### src/rtl/muldiv_pkg.sv
// Shared constants and types for the iterative multiply/divide unit.
package muldiv_pkg;

    localparam int XLEN = 32;

    localparam logic [1:0] OP_MULT  = 2'b00;
    localparam logic [1:0] OP_MULTU = 2'b01;
    localparam logic [1:0] OP_DIV   = 2'b10;
    localparam logic [1:0] OP_DIVU  = 2'b11;

    localparam logic [XLEN-1:0] DIV0_LO = 32'hFFFF_FFFF;

    typedef enum logic [1:0] {
        IDLE,
        CALC,
        FIX
    } state_t;

endpackage

### src/rtl/muldiv_neg.sv
// Conditional two's-complement negate of a W-bit value.
module muldiv_neg #(
    parameter int W = 32
) (
    input  logic         i_neg,
    input  logic [W-1:0] i_val,
    output logic [W-1:0] o_val
);

    assign o_val = i_neg ? ((~i_val) + W'(1)) : i_val;

endmodule

### src/rtl/muldiv_unit.sv
// Iterative 32-bit MULT/MULTU/DIV/DIVU unit holding the HI/LO pair.
module muldiv_unit
    import muldiv_pkg::*;
(
    input  logic            clk,
    input  logic            res,
    input  logic            start,
    input  logic [1:0]      op,
    input  logic            mthi,
    input  logic            mtlo,
    input  logic [XLEN-1:0] rs_val,
    input  logic [XLEN-1:0] rt_val,
    output logic            busy,
    output logic            done,
    output logic            div_zero,
    output logic [XLEN-1:0] hi,
    output logic [XLEN-1:0] lo
);

    state_t            r_state;
    state_t            w_next;
    logic [4:0]        r_cnt;
    logic [63:0]       r_acc;
    logic [XLEN-1:0]   r_opb;
    logic              r_div;
    logic              r_dz;
    logic              r_neg_lo;
    logic              r_neg_hi;
    logic [XLEN-1:0]   r_hi;
    logic [XLEN-1:0]   r_lo;
    logic              r_done;
    logic              r_div_zero;
    logic              w_busy;

    logic              w_signed;
    logic              w_sa;
    logic              w_sb;
    logic              w_rt_zero;
    logic [XLEN-1:0]   w_abs_a;
    logic [XLEN-1:0]   w_abs_b;
    logic [32:0]       w_sum;
    logic [32:0]       w_trial;
    logic [63:0]       w_step;
    logic [63:0]       w_prod;
    logic [XLEN-1:0]   w_quo;
    logic [XLEN-1:0]   w_rem;

    assign w_signed  = ~op[0];
    assign w_sa      = w_signed & rs_val[XLEN-1];
    assign w_sb      = w_signed & rt_val[XLEN-1];
    assign w_rt_zero = (rt_val == '0);

    muldiv_neg #(.W(XLEN)) u_abs_a (
        .i_neg(w_sa), .i_val(rs_val), .o_val(w_abs_a)
    );
    muldiv_neg #(.W(XLEN)) u_abs_b (
        .i_neg(w_sb), .i_val(rt_val), .o_val(w_abs_b)
    );
    muldiv_neg #(.W(64)) u_fix_p (
        .i_neg(r_neg_lo), .i_val(r_acc), .o_val(w_prod)
    );
    muldiv_neg #(.W(XLEN)) u_fix_q (
        .i_neg(r_neg_lo), .i_val(r_acc[31:0]), .o_val(w_quo)
    );
    muldiv_neg #(.W(XLEN)) u_fix_r (
        .i_neg(r_neg_hi), .i_val(r_acc[63:32]), .o_val(w_rem)
    );

    // Shared register: product {hi,lo} for mult, {remainder,quotient} for div.
    assign w_sum   = {1'b0, r_acc[63:32]} + {1'b0, r_opb};
    assign w_trial = r_acc[63:31] - {1'b0, r_opb};

    always_comb begin
        w_step = r_acc;
        if (r_div) begin
            if (w_trial[32])
                w_step = {r_acc[62:0], 1'b0};
            else
                w_step = {w_trial[31:0], r_acc[30:0], 1'b1};
        end else begin
            if (r_acc[0])
                w_step = {w_sum, r_acc[31:1]};
            else
                w_step = {1'b0, r_acc[63:1]};
        end
    end

    always_ff @(posedge clk or negedge res) begin
        if (!res)
            r_state <= IDLE;
        else
            r_state <= w_next;
    end

    always_comb begin
        w_next = r_state;
        unique case (r_state)
            IDLE: if (start) w_next = (op[1] & w_rt_zero) ? FIX : CALC;
            CALC: if (r_cnt == 5'd31) w_next = FIX;
            FIX:  w_next = IDLE;
            default: w_next = IDLE;
        endcase
    end

    always_comb begin
        w_busy = (r_state != IDLE);
    end

    always_ff @(posedge clk or negedge res) begin
        if (!res) begin
            r_cnt      <= '0;
            r_acc      <= '0;
            r_opb      <= '0;
            r_div      <= 1'b0;
            r_dz       <= 1'b0;
            r_neg_lo   <= 1'b0;
            r_neg_hi   <= 1'b0;
            r_hi       <= '0;
            r_lo       <= '0;
            r_done     <= 1'b0;
            r_div_zero <= 1'b0;
        end else begin
            r_done <= 1'b0;
            unique case (r_state)
                IDLE: begin
                    if (start) begin
                        r_cnt      <= '0;
                        r_div_zero <= 1'b0;
                        r_div      <= op[1];
                        r_dz       <= op[1] & w_rt_zero;
                        r_opb      <= w_abs_b;
                        r_neg_lo   <= w_sa ^ w_sb;
                        r_neg_hi   <= w_sa;
                        r_acc      <= {32'b0, (op[1] & w_rt_zero) ? rs_val : w_abs_a};
                    end else begin
                        if (mthi) r_hi <= rs_val;
                        if (mtlo) r_lo <= rs_val;
                    end
                end
                CALC: begin
                    r_acc <= w_step;
                    r_cnt <= r_cnt + 5'd1;
                end
                FIX: begin
                    r_done <= 1'b1;
                    if (r_dz) begin
                        r_hi       <= r_acc[31:0];
                        r_lo       <= DIV0_LO;
                        r_div_zero <= 1'b1;
                    end else if (r_div) begin
                        r_hi <= w_rem;
                        r_lo <= w_quo;
                    end else begin
                        {r_hi, r_lo} <= w_prod;
                    end
                end
                default: ;
            endcase
        end
    end

    assign busy     = w_busy;
    assign done     = r_done;
    assign div_zero = r_div_zero;
    assign hi       = r_hi;
    assign lo       = r_lo;

endmodule

### config.mk
export PLATFORM = ihp-sg13g2
export DESIGN_NAME = muldiv_unit
export DESIGN_NICKNAME = d
export VERILOG_FILES = /design/src/rtl/muldiv_pkg.sv /design/src/rtl/muldiv_neg.sv /design/src/rtl/muldiv_unit.sv
export SDC_FILE = /design/constraint.sdc
export NUM_CORES = 1
export LEC_CHECK = 0
export BUFFER_PORTS_ARGS = -buffer_cell sg13g2_buf_2
export CORE_UTILIZATION = 30
export DETAILED_ROUTE_END_ITERATION = 10
export SYNTH_ARGS = -nofsm -noshare
export SYNTH_HDL_FRONTEND = slang
export SYNTH_HIERARCHICAL = 1
export SYNTH_SLANG_ARGS = --single-unit
### constraint.sdc
create_clock -name clk -period 4.2 [get_ports clk]
set_clock_uncertainty 0.15 [all_clocks]
set_input_delay 0.42 -clock clk [delete_from_list [all_inputs] [get_ports clk]]
set_output_delay 0.42 -clock clk [all_outputs]
set_load 0.03 [all_outputs]
# --- After elaboration in Yosys (flattened, before gate mapping) ---
# Cells that the tools add are included.
word_totals:
  regBits: 173
op_classes:
  add_sub_neg: 8
  eq_ne: 9
  muxes: 31
  n_bitwise: 10
  n_reduce_logical: 11
ops:
  columns: ["cell", "n"]
  rows:
  - ["$mux W32", 13]
  - ["$mux W64", 5]
  - ["$add A32 B1 Y32 const B", 4]
  - ["$not A32 Y32", 4]
  - ["$pmux W32 S2", 2]
  - ["$pmux W64 S2", 1]
  - ["$add A64 B1 Y64 const B", 1]
  - ["$not A64 Y64", 1]
  - ["$add A32 B32 Y33", 1]
  - ["$sub A33 B32 Y33", 1]
  - ["$logic_not A32 Y1", 1]
  - ["$ne A2 B2 Y1 const B", 6]
  - ["$pmux W5 S2", 1]
  - ["$reduce_and A3 Y1", 3]
  - ["$mux W2", 3]
  - ["$reduce_and A2 Y1", 3]
  - ["$reduce_bool A2 Y1", 3]
  - ["$add A5 B1 Y5 const B", 1]
  - ["$eq A5 B5 Y1 const B", 1]
  - ["$mux W5", 1]
  - ["$pmux W2 S2", 1]
  - ["$and A1 B1 Y1", 3]
  - ["$mux W1", 3]
  - ["$eq A2 B1 Y1 const B", 1]
  - ["other kinds (5)", 5]

# --- Depth between registers and ports, before layout ---
# Gate-level depths: netlist (run 1).
logic_depth:
  depth_word: 6
  depth_mapped: 19

# --- Cells and area by module ---
# Netlist (run 1), hierarchy kept.
by_module_without_submodules:
  columns: ["module", "instances", "cells_each", "area_per_inst_um2", "seq_area_each_um2"]
  rows:
  - ["muldiv_unit", 1, 1869, 25042.9, 8475.1]
  - ["muldiv_neg at u_abs_a ...", 4, 98, 1103.2, 0.0]
  - ["muldiv_neg at u_fix_p", 1, 228, 2534.7, 0.0]

# --- Least setup slack after synthesis (run 1) ---
# No wires, ideal clock.
synth_timing:
  path_kind: "register -> register"
  from: "register r_acc[36]"
  to: "register r_acc[34]"
  setup_time_ns: 0.119
  t_arrival_ns: 2.226
  required_ns: 3.931
  path_slack_ns: 1.705
  path_stages_with_launch: 20
  synth_period_minus_slack_ns: 2.495
  path_cell_list: "dfrbpq_1 -> buf_8 -> inv_2 -> a221oi_1 -> nand2_1 -> a221oi_1 -> nand3b_1 -> buf_4 -> a221oi_1 -> a221oi_1 -> o21ai_1 -> buf_4 -> a21o_1 -> and3_1 -> a221oi_1 -> buf_4 -> buf_16 -> a21o_1 -> nand3_1 -> a21o_1"
synth_between:
  elab_chain_len: 4
synth_rtl:
  columns: ["element", "line_no", "rtl"]
  rows:
  - ["start: declaration", "muldiv_unit.sv:23", "logic [63:0] r_acc;"]
  - ["start signal: assignment", "muldiv_unit.sv:134", "r_acc <= {32'b0, (op[1] & w_rt_zero) ? rs_val : w_abs_a};"]
  - ["start signal: assignment", "muldiv_unit.sv:141", "r_acc <= w_step;"]
  - ["$sub A33 B32 Y33", "muldiv_unit.sv:71", "assign w_trial = r_acc[63:31] - {1'b0, r_opb};"]
  - ["$mux W64", "muldiv_unit.sv:76", "if (w_trial[32])"]
  - ["$mux W64", "muldiv_unit.sv:75", "if (r_div) begin"]
  - ["$pmux W64 S2", "muldiv_unit.sv:124", "unique case (r_state)"]
# No other way between the ends.
# A chain may end at the register's enable or synchronous reset.

# --- Worst setup path after layout (run 1) ---
layout_timing:
  from: "register r_acc[32]"
  to: "register r_acc[62]"
layout_between:
  elab_chain_len: 4
layout_rtl:
  columns: ["element", "line_no"]
  rows:
  - ["$sub A33 B32 Y33 or $add A32 B32 Y33 (tied branches)", "muldiv_unit.sv:71, muldiv_unit.sv:70"]
  - ["$mux W64 (on tied branches)", "muldiv_unit.sv:76, muldiv_unit.sv:81"]
  - ["$mux W64 *", "muldiv_unit.sv:75"]
  - ["$pmux W64 S2 *", "muldiv_unit.sv:124"]
# Every way passes the cells marked *; elsewhere a longest branch is shown, timed or not.

==> impl_metrics.py, run 1 <==
metrics = {
    "final_layout": {
        "num-nets-final": 2800,
        "syn2layout_area_growth_pct": 9.69,
        "seqCellArea_sq_mm": 0.00848,
        "multi_input_area_sq_mm": 0.0205,
        "fill_cells": 7067,
        "antenna_cells": 0,
        "drive_gt1_share_pct": 8.69,
    },
    "critical_path": {
        "worstRegToRegCells": 15,
        "r2r_slack_ns": 0.95,
        "required_ns": 4.22,
        "reg2reg_from": "r_acc[32]",
        "r2r_end": "r_acc[62]",
        "critPathArrivalTime_ns": 3.27,
        "start_kind": "flip-flop",
        "critPathKind": "flip-flop to flip-flop",
        "cp-end-kind": "flip-flop",
        "cp-startpoint": "r_acc[32]",
        "cp-endpoint": "r_acc[62]",
        "cp_max_fo": 8,
    },
    "pwr": {
        "p_total_mw": 13.3,
        "swShare_pct": 40.1,
        "clkPwrFrac_pct": 18.0,
        "powerDensity_mw_per_mm2": 380,
        "power_frac_comb_pct": 52.6,
        "p_switching_mw": 5.34,
        "p_int_mw": 7.99,
        "leakagePower_nw": 4590,
        "pwr-share-seq_pct": 29.4,
        "peakVddDrop_uv": 6870,
    },
    "logic_synthesis": {
        "syn-num-nets": 2560,
        "yosysSeqAreaShare_pct": 26.5,
        "ys.flop_type": "dfrbpq_1",
        "syn_area_sq_mm": 0.0320,
        "ys_ff_latch": 173,
        "synthCells": 2489,
        "synth_cell_type_count": 43,
        "syn_avg_cell_area_sq_um": 12.9,
        "yosys_warnings": 8,
    },
    "clock_network": {
        "cts_buffer_depth": 3,
        "numCtsBuffers": 49,
        "cts-htree-levels": 5,
        "cts_setup_buffers": 0,
        "postCtsHoldBufs": 0,
        "root_buffer": "buf_16",
        "clock_latency_ns": 0.30,
        "clk_transition_reported_paths_ns": 0.03,
        "clock-sinks": 173,
        "tritoncts": "done",
        "cts_resized": 0,
    },
    "die": {
        "start_util_pct": 30.2,
        "fp-row-count": 86,
        "die_y_um": 362,
        "die_w_um": 362,
        "dieArea_sq_mm": 0.131,
        "taps": 0,
        "coreArea_sq_mm": 0.106,
        "io_pins": 138,
    },
    "job": {
        "cap_violations": 0,
    },
    "global_route": {
        "grt_usage_pct": 7.55,
        "antenna_found_initial": 0,
        "grt_pass1_wl_mm": 118,
        "grt_max_degree": 17,
        "overflow": 0,
        "grt_pass1_vias": 17500,
    },
    "outcome": {
        "violations": "max-fanout violations",
        "status": "finished with violations",
    },
    "timing": {
        "setup_viol": 0,
        "drv_fanout": 1,
        "fmax_mhz": 308,
        "tightestPinTransition_ns": 0.731,
        "rsz0062_at_grt": "no",
        "setup-tns-final_ns": 0,
        "fin_crit_ns": 3.25,
        "finalHoldViolCount": 0,
        "drv_slew": 0,
        "finalCritPeriodShare_pct": 77.4,
        "max-slew-margin-rel_pct": 70.8,
    },
    "drt": {
        "ant_nets": 0,
        "dr.pass1.iters": 4,
        "routed-wl-metal4_mm": 2.15,
        "wl_metal2_mm": 35.2,
        "drt_iter0_drc": 992,
        "wl_metal3_mm": 39.8,
        "vias_per_cell": 6.40,
        "drcViolationCount": 0,
        "wl_per_cell_um": 28.1,
        "wl_mm": 77.1,
        "num_vias": 17500,
    },
    "place": {
        "dp_hpwl_mm": 62.1,
        "io_buffers": 137,
        "routabilityCongestion": 0.524,
    },
    "min_path": {
        "hold_path_class": "flip-flop to flip-flop",
    },
}
area by class of cell:
type | instances | area share (%)
clock inverter | 13 | 0.202
sequential | 173 | 24.2
inverter | 82 | 1.34
clock buffer | 49 | 6.33
multi-input combinational | 1999 | 58.5
timing repair buffer | 424 | 9.49
how the worst min path moves through the flow:
stage	start	to	cells past startpoint
5_1_grt	start	r_state[1]	3
4_1_cts	hi[12]	hi[12]	2
6_report	hi[16]	hi[16]	2
3_5_place_dp	hi[11]	hi[11]	2
3_3_place_gp	hi[16]	hi[16]	2
2_1_floorplan	r_cnt[4]	r_cnt[4]	1
kinds of logic after synthesis:
family	Yosys count	share of synthesized area, %
flip-flops	173	26.5
buffers and inverters	317	9.36
XOR/XNOR	294	13.3
AND/OR/NAND/NOR	970	26.8
AO/OA/AOI/OAI	687	21.3
multiplexers	48	2.72
placed cells by master, fill, tap and decap left out, types with 33 or more instances in the layout:
cell,count
nand2_1,360
a21o_1,54
nand2b_1,67
dfrbpq_1,173
inv_1,87
a221oi_1,54
a22oi_1,33
a21oi_1,197
xnor2_1,262
o21ai_1,342
buf_1,284
nand3_1,85
nor2_1,154
buf_16,49
buf_2,140
mux2_1,48
or2_1,72
state kept, by name, indices dropped and copies added (netlist names):
register and count:
lo 32, r_div 1, done 1, r_neg_lo 1, r_state 2, hi 32
r_acc 64, div_zero 1, r_cnt 5, r_opb 32, r_dz 1, r_neg_hi 1
stage by stage:
| stage | cells | util [%] | hold slack [ns] | setup slack [ns] | area (sq um) |
|---|---|---|---|---|---|
| 3_3_place_gp | 2678 | 31.0 | 0.142 | 1.06 | 32800 |
| 5_1_grt | 2740 | 33.1 | 0.157 | 0.647 | 35100 |
| 2_1_floorplan | 2489 | - | 0.132 | 1.71 | 32000 |
| 3_5_place_dp | 2678 | 31.0 | 0.143 | 0.994 | 32800 |
| 6_report | 2740 | 33.1 | 0.149 | 0.949 | 35100 |
| 4_1_cts | 2740 | 33.1 | 0.150 | 0.991 | 35100 |
per-layer routing:
layer / up-vias / GRT usage [%] / part of all wire (%)
Metal3: 405 / 14.1 / 52
Metal4: 0 / 0.0580 / 2.8
Metal2: 8032 / 16.2 / 46
Metal5: - / 0 / 0
Metal1: 9111 / - / -
power by group through the flow:
stage | clock (mW) | sequential (mW) | combinational, mW
3_3_place_gp | 0 | 3.91 | 6.89
5_1_grt | 2.47 | 4.00 | 7.74
2_1_floorplan | 0 | 4.12 | 5.41
6_report | 2.40 | 3.91 | 7.02
3_5_place_dp | 0 | 3.92 | 6.92
4_1_cts | 2.40 | 3.91 | 6.96
synthesized netlist by cell type (21+ instances only):
cell type | instances | area, sq um
xor2_1 | 32 | 464
a22oi_1 | 33 | 358
o21ai_1 | 342 | 3100
nor3_1 | 31 | 281
a221oi_1 | 54 | 784
or2_1 | 72 | 653
or4_1 | 22 | 319
nor2b_1 | 26 | 236
a21oi_1 | 197 | 1790
buf_4 | 32 | 464
nand4_1 | 21 | 229
or3_1 | 32 | 406
inv_1 | 74 | 403
xnor2_1 | 262 | 3800
dfrbpq_1 | 173 | 8480
buf_8 | 25 | 590
nor2_1 | 154 | 1120
nand3_1 | 85 | 771
nand2b_1 | 67 | 608
mux2_1 | 48 | 871
a21o_1 | 54 | 686
nand2_1 | 360 | 2610
buf_1 | 160 | 1160
and2_1 | 21 | 191
critical path, stage by stage (launching register included):
cell and delay, ns:
dfrbpq_1 0.26, buf_1 0.20, and3_1 0.18, a21oi_1 0.06, o21ai_1 0.26, nand4_1 0.30, nand4_1 0.13, nand4_1 0.19
o21ai_1 0.27, nand3_1 0.30, a221oi_1 0.23, or3_1 0.17, and4_1 0.17, nor3_2 0.05, mux2_1 0.13, nand3_1 0.07
(Power assumes the default switching activity.)
==> run 2, diff against run 1 <==
Clock period 4.2 ns to 2.7 ns, I/O delays scaled along.
==> run 2 against run 1 <==
Against the previous run:
- the flow still finishes with violations (max-fanout violations)
- setup slack worse by 0.95 ns
- fmax is 21% higher
- highest routed layer is now Metal5
- combinational power rose by 67%
- cell count increased by 4.3%
- flip-flop and latch count is the same
- power grew 61%
- clock-buffer cell count unchanged
- worst hold slack lost 0.084 ns
- first-iteration DRC count is 15% higher
- routed wire length increased by 3.7%
- critical path depth unchanged
==> impl_metrics.py, run 2 (same netlist as run 1, synthesis figures left out) <==
metrics = {
    "timing": {
        "max-slew-margin-rel_pct": 74.1,
        "finalCritPeriodShare_pct": 99.8,
        "drv_fanout": 1,
        "drv_slew": 0,
        "fmax_mhz": 371,
        "holdWs_ns": 0.0656,
        "rsz0062_at_grt": "yes",
        "setup-tns-final_ns": 0,
        "setup_viol": 0,
        "finalHoldViolCount": 0,
        "fin_crit_ns": 2.70,
        "setup_slack_ns": 0.00429,
        "tightestPinTransition_ns": 0.649,
    },
    "pwr": {
        "p_total_mw": 21.5,
        "powerDensity_mw_per_mm2": 592,
        "power_frac_comb_pct": 54.5,
        "p_switching_mw": 8.53,
        "p_int_mw": 12.9,
        "pwr-share-seq_pct": 28.0,
        "swShare_pct": 39.7,
        "leakagePower_nw": 4530,
        "peakVddDrop_uv": 16500,
        "clkPwrFrac_pct": 17.4,
    },
    "global_route": {
        "grt_max_degree": 17,
        "grt_pass1_wl_mm": 121,
        "grt_usage_pct": 7.74,
        "grt_pass1_vias": 17800,
        "overflow": 0,
        "antenna_found_initial": 0,
    },
    "clock_network": {
        "numCtsBuffers": 49,
        "cts-htree-levels": 5,
        "clock-sinks": 173,
        "clk_transition_reported_paths_ns": 0.02,
        "root_buffer": "buf_16",
        "tritoncts": "done",
        "cts_buffer_depth": 3,
        "clock_latency_ns": 0.31,
    },
    "place": {
        "io_buffers": 137,
        "routabilityCongestion": 0.521,
        "dp_hpwl_mm": 63.6,
        "post-place-ws_ns": -0.0803,
        "dp.cells": 2755,
        "place_area_sq_mm": 0.0334,
    },
    "critical_path": {
        "worstRegToRegCells": 15,
        "path_cells": "and3_1, a221oi_1, o21ai_1, nand4_1, nand4_1, nand4_1, o21ai_1, nand3_1, buf_1, a221oi_1, or3_1, and4_1, nor3_2, mux2_1, nand3_1",
        "crit_family": "simple AND/OR/NAND/NOR gates",
        "cp.depth": 15,
        "cpMostUsedCell": "nand4_1",
        "critPathKind": "flip-flop to flip-flop",
        "cp_max_fo": 4,
        "max_stage_delay_ns": 0.24,
        "start_kind": "flip-flop",
        "cp-end-kind": "flip-flop",
        "required_ns": 2.72,
        "critPathArrivalTime_ns": 2.72,
        "cp_slowest_cell": "dfrbpq_1",
        "critPathBufInv": 1,
    },
    "die": {
        "die_w_um": 362,
        "coreArea_sq_mm": 0.106,
        "io_pins": 138,
        "die_y_um": 362,
        "dieArea_sq_mm": 0.131,
        "start_util_pct": 30.2,
        "taps": 0,
        "fp-row-count": 86,
    },
    "final_layout": {
        "mostFrequentLayoutCell": "buf_1",
        "num-nets-final": 2917,
        "drive_gt1_share_pct": 10.3,
        "final_cell_area_sq_mm": 0.0363,
        "final_util_pct": 34.3,
        "finalNonFillerCells": 2857,
        "seqCellArea_sq_mm": 0.00850,
        "top_register": "r_acc",
        "syn2layout_area_growth_pct": 13.5,
        "multi_input_area_sq_mm": 0.0206,
        "largest_register_ffs": 64,
        "antenna_cells": 0,
        "layout_common_cells": "buf_1 (364), nand2_1 (360), o21ai_1 (342)",
        "fill_cells": 7032,
    },
    "outcome": {
        "violations": "max-fanout violations",
        "status": "finished with violations",
    },
    "drt": {
        "vias_per_cell": 6.33,
        "dr.pass1.iters": 5,
        "drt_iter0_drc": 1142,
        "ant_nets": 0,
        "wl_mm": 80.0,
        "wl_per_cell_um": 28.0,
        "drcViolationCount": 0,
        "num_vias": 18100,
    },
    "job": {
        "cap_violations": 0,
    },
    "min_path": {
        "min_path_cells": 3,
        "hold_path_class": "input port to flip-flop",
    },
}
[run 2: cell count changes in the layout (fill, tap and decap cells not counted), moves of 9 or more]
cell      change
buf_2        +22
buf_8         +9
dfrbpq_1     -11
dfrbpq_2     +11
buf_1        +80
[run 2: per-layer routing]
layer	GRT usage (%)	share of wire [%]	wire length (um)
Metal4	0.113	3.3	2640
Metal5	0	0.024	19
Metal2	16.5	46	36500
Metal3	14.4	51	40800
[run 2: final timing paths]
kind / slack (ns) / to / from
worst min-delay path: 0.07 / r_state[1] / start
worst max-delay path: 0.004 / r_acc[62] / r_acc[32]
min in group asynchronous: 0.28 / lo[16] / res
worst max register to register: 0.004 / r_acc[62] / r_acc[32]
max in group asynchronous: 1.53 / r_opb[31] / res
worst min register to register: 0.15 / hi[23] / hi[23]
[run 2: repair_timing]
item                                    CTS  global route
hold buffers                              4             1
pin swaps                                 6            36
endpoints found under the setup margin   23            36
hold endpoints to repair                  4             1
resized for setup                         1            49
setup buffers                             5            30
[run 2: layout make-up]
class,count,share of cell area (%)
multi-input combinational,1999,56.7
sequential,173,23.4
timing repair buffer,541,12.3
clock buffer,49,6.12
inverter,82,1.30
clock inverter,13,0.195
[run 2: power groups by stage]
stage | Combinational [mW] | Sequential, mW | Clock, mW
after CTS | 11.2 | 6.00 | 3.76
final | 11.7 | 6.02 | 3.75
after global placement | 11.0 | 6.00 | 0
after global routing | 12.9 | 6.14 | 3.88
after detailed placement | 11.1 | 6.01 | 0
after floorplan | 8.41 | 6.41 | 0
[run 2: worst reg2reg max path: cells and delay by family (launching register included)]
family	cells	stage delay, ns
compound gates	4	0.65
simple gates	9	1.29
flops	1	0.24
mux	1	0.13
buf+inv	1	0.12
==> run 3, diff against run 2 <==
Settings changed: CTS_CLUSTER_DIAMETER set to 150, SYNTH_HIERARCHICAL 1 to unset.
==> run 3 against run 2 <==
Against the previous run:
- the flow still finishes with violations (max-fanout violations)
- die area down 14%
- critical endpoint is now hi[20]
- sequential share of layout area up 3.8 points
- flip-flop and latch count unchanged
- largest power group unchanged
- utilization up 0.49 points
- sequential power up 2%
- clock power about the same
==> impl_metrics.py, run 3 <==
metrics = {
    "timing": {
        "finalCritPeriodShare_pct": 95.5,
        "tightestPinTransition_ns": 0.525,
        "drv_fanout": 1,
        "rsz0062_at_grt": "yes",
        "setup_slack_ns": 0.122,
        "fmax_mhz": 388,
        "drv_slew": 0,
        "finalHoldViolCount": 0,
        "max-slew-margin-rel_pct": 79.1,
        "fin_crit_ns": 2.58,
        "setup_viol": 0,
    },
    "global_route": {
        "grt_pass1_wl_mm": 106,
        "overflow": 0,
        "grt_max_degree": 17,
        "top_usage_layer": "Metal2",
        "gr-usage-metal2_pct": 19.0,
        "grt_usage_pct": 7.91,
        "antenna_found_initial": 0,
        "metal4_usage_pct": 0.210,
        "use_metal3_pct": 13.0,
        "grt_pass1_vias": 14900,
    },
    "die": {
        "dieArea_sq_mm": 0.113,
        "die_w_um": 336,
        "taps": 0,
        "die_y_um": 336,
        "io_pins": 138,
        "fp-row-count": 79,
        "start_util_pct": 30.3,
        "coreArea_sq_mm": 0.0897,
    },
    "drt": {
        "wl_mm": 70.0,
        "num_vias": 15800,
        "drcViolationCount": 0,
        "wl_per_cell_um": 29.9,
        "vias_per_cell": 6.72,
        "drt_iter0_drc": 1340,
        "ant_nets": 0,
        "dr.pass1.iters": 5,
    },
    "clock_network": {
        "numCtsBuffers": 49,
        "clk_transition_reported_paths_ns": 0.02,
        "clock-sinks": 173,
        "tritoncts": "done",
        "cts-htree-levels": 5,
        "clock_latency_ns": 0.30,
        "root_buffer": "buf_16",
        "cts_buffer_depth": 3,
    },
    "final_layout": {
        "num-nets-final": 2404,
        "mostFrequentLayoutCell": "buf_1",
        "drive_gt1_share_pct": 11.4,
        "largest_register_ffs": 64,
        "layout_common_cells": "buf_1 (294), o21ai_1 (283), nand2_1 (226)",
        "final_cell_area_sq_mm": 0.0312,
        "syn2layout_area_growth_pct": 14.7,
        "top_register": "r_acc",
        "antenna_cells": 0,
    },
    "logic_synthesis": {
        "syn-num-nets": 2145,
        "yosysMostFrequentCell": "o21ai_1",
        "synth_cell_type_count": 38,
        "syn_avg_cell_area_sq_um": 13.1,
        "synth_top_cell_area_share_pct": 31.2,
        "synth_common_cells": "o21ai_1 (283), nand2_1 (227), buf_1 (204)",
        "synth_area_leader_cell": "dfrbpq_1",
        "ys_ff_latch": 173,
        "yosys_warnings": 1,
        "synthTopCellsByArea": "dfrbpq_1 (31%), o21ai_1 (9.4%), xnor2_1 (8.8%)",
        "yosysSeqAreaShare_pct": 31.2,
        "syn_area_sq_mm": 0.0272,
        "ys.flop_type": "dfrbpq_1",
        "synthCells": 2074,
    },
    "place": {
        "post-place-ws_ns": -0.0372,
        "dp_hpwl_mm": 56.9,
        "io_buffers": 137,
        "routabilityCongestion": 0.483,
        "place_area_sq_mm": 0.0286,
    },
    "critical_path": {
        "critPathKind": "flip-flop to flip-flop",
        "cp_max_fo": 7,
        "required_ns": 2.71,
        "r2r_end": "hi[20]",
        "cp-startpoint": "r_acc[33]",
        "r2r_slack_ns": 0.12,
        "worstRegToRegCells": 14,
        "cp-end-kind": "flip-flop",
        "start_kind": "flip-flop",
        "reg2reg_from": "r_acc[33]",
        "critPathArrivalTime_ns": 2.59,
    },
    "job": {
        "cap_violations": 0,
    },
    "min_path": {
        "holdPathEnd": "r_state[1]",
        "min_path_cells": 3,
        "hold_start": "start",
        "hold_path_class": "input port to flip-flop",
    },
    "outcome": {
        "violations": "max-fanout violations",
        "status": "finished with violations",
    },
    "pwr": {
        "leakagePower_nw": 3830,
        "peakVddDrop_uv": 19700,
        "p_total_mw": 19.9,
        "powerDensity_mw_per_mm2": 637,
    },
}
[run 3: kinds of logic after synthesis]
kind of cell,synth area share [%]
mux,2.34
compound gates,21.4
buf+inv,10.4
flops,31.2
simple gates,22.0
xor+xnor,12.7
[run 3: worst max-delay path by stage]
| stage | end | depth (start not counted) | slack, ns |
|---|---|---|---|
| 2_1_floorplan | r_acc[26] | 21 | 0.04 |
| 3_3_place_gp | r_acc[13] | 17 | -0.006 |
| 3_5_place_dp | r_acc[6] | 17 | -0.04 |
| 4_1_cts | r_acc[45] | 16 | 0.08 |
| 5_1_grt | hi[30] | 14 | -0.02 |
| 6_report | hi[20] | 14 | 0.12 |
[run 3: stage by stage]
stage | utilization, % | instances | TNS, ns | hold WS [ns]
finish | 34.8 | 2344 | 0 | 0.0363
detailed placement | 31.9 | 2267 | -0.0826 | 0.133
global placement | 31.9 | 2267 | -0.0144 | 0.127
floorplan | - | 2074 | 0 | 0.123
CTS | 34.5 | 2329 | 0 | 0.00380
global route | 34.8 | 2344 | -0.107 | 0.0109
[run 3: repair_timing]
item / CTS / global route
gates resized for setup: 0 / 29
endpoints found under the setup margin: 0 / 41
setup buffers: 0 / 16
hold endpoints to repair: 0 / 0
hold buffers: 0 / 0
[run 3: worst max-delay path: stages (launching register included)]
cell	delay [ns]
dfrbpq_2	0.20
buf_2	0.10
or4_1	0.23
nor4_2	0.18
nand4_1	0.17
nor4_2	0.23
nand3b_1	0.14
or3_1	0.20
nor3_2	0.19
buf_1	0.12
nand2_2	0.06
buf_1	0.10
nor2_2	0.07
mux2_1	0.20
o21ai_1	0.09
[run 3: report_power, final]
part | switching [mW] | total (mW) | internal [mW]
Combinational | 5.76 | 9.96 | 4.21
Sequential | 0.941 | 6.17 | 5.23
Clock | 1.07 | 3.72 | 2.64
Total | 7.77 | 19.9 | 12.1
[run 3: cell type report]
class                      instances  area, sq um
inverter                          99          541
timing repair buffer             473         3900
fill                            5893        58500
clock inverter                    13         70.8
multi-input combinational       1537        16000
clock buffer                      49         2220
sequential                       173         8480
[run 3: layer usage]
layer / vias up / routed length [um]
Metal4: 8 / 4170
Metal5: - / 68
Metal2: 7377 / 33400
Metal1: 7698 / -
Metal3: 672 / 32400
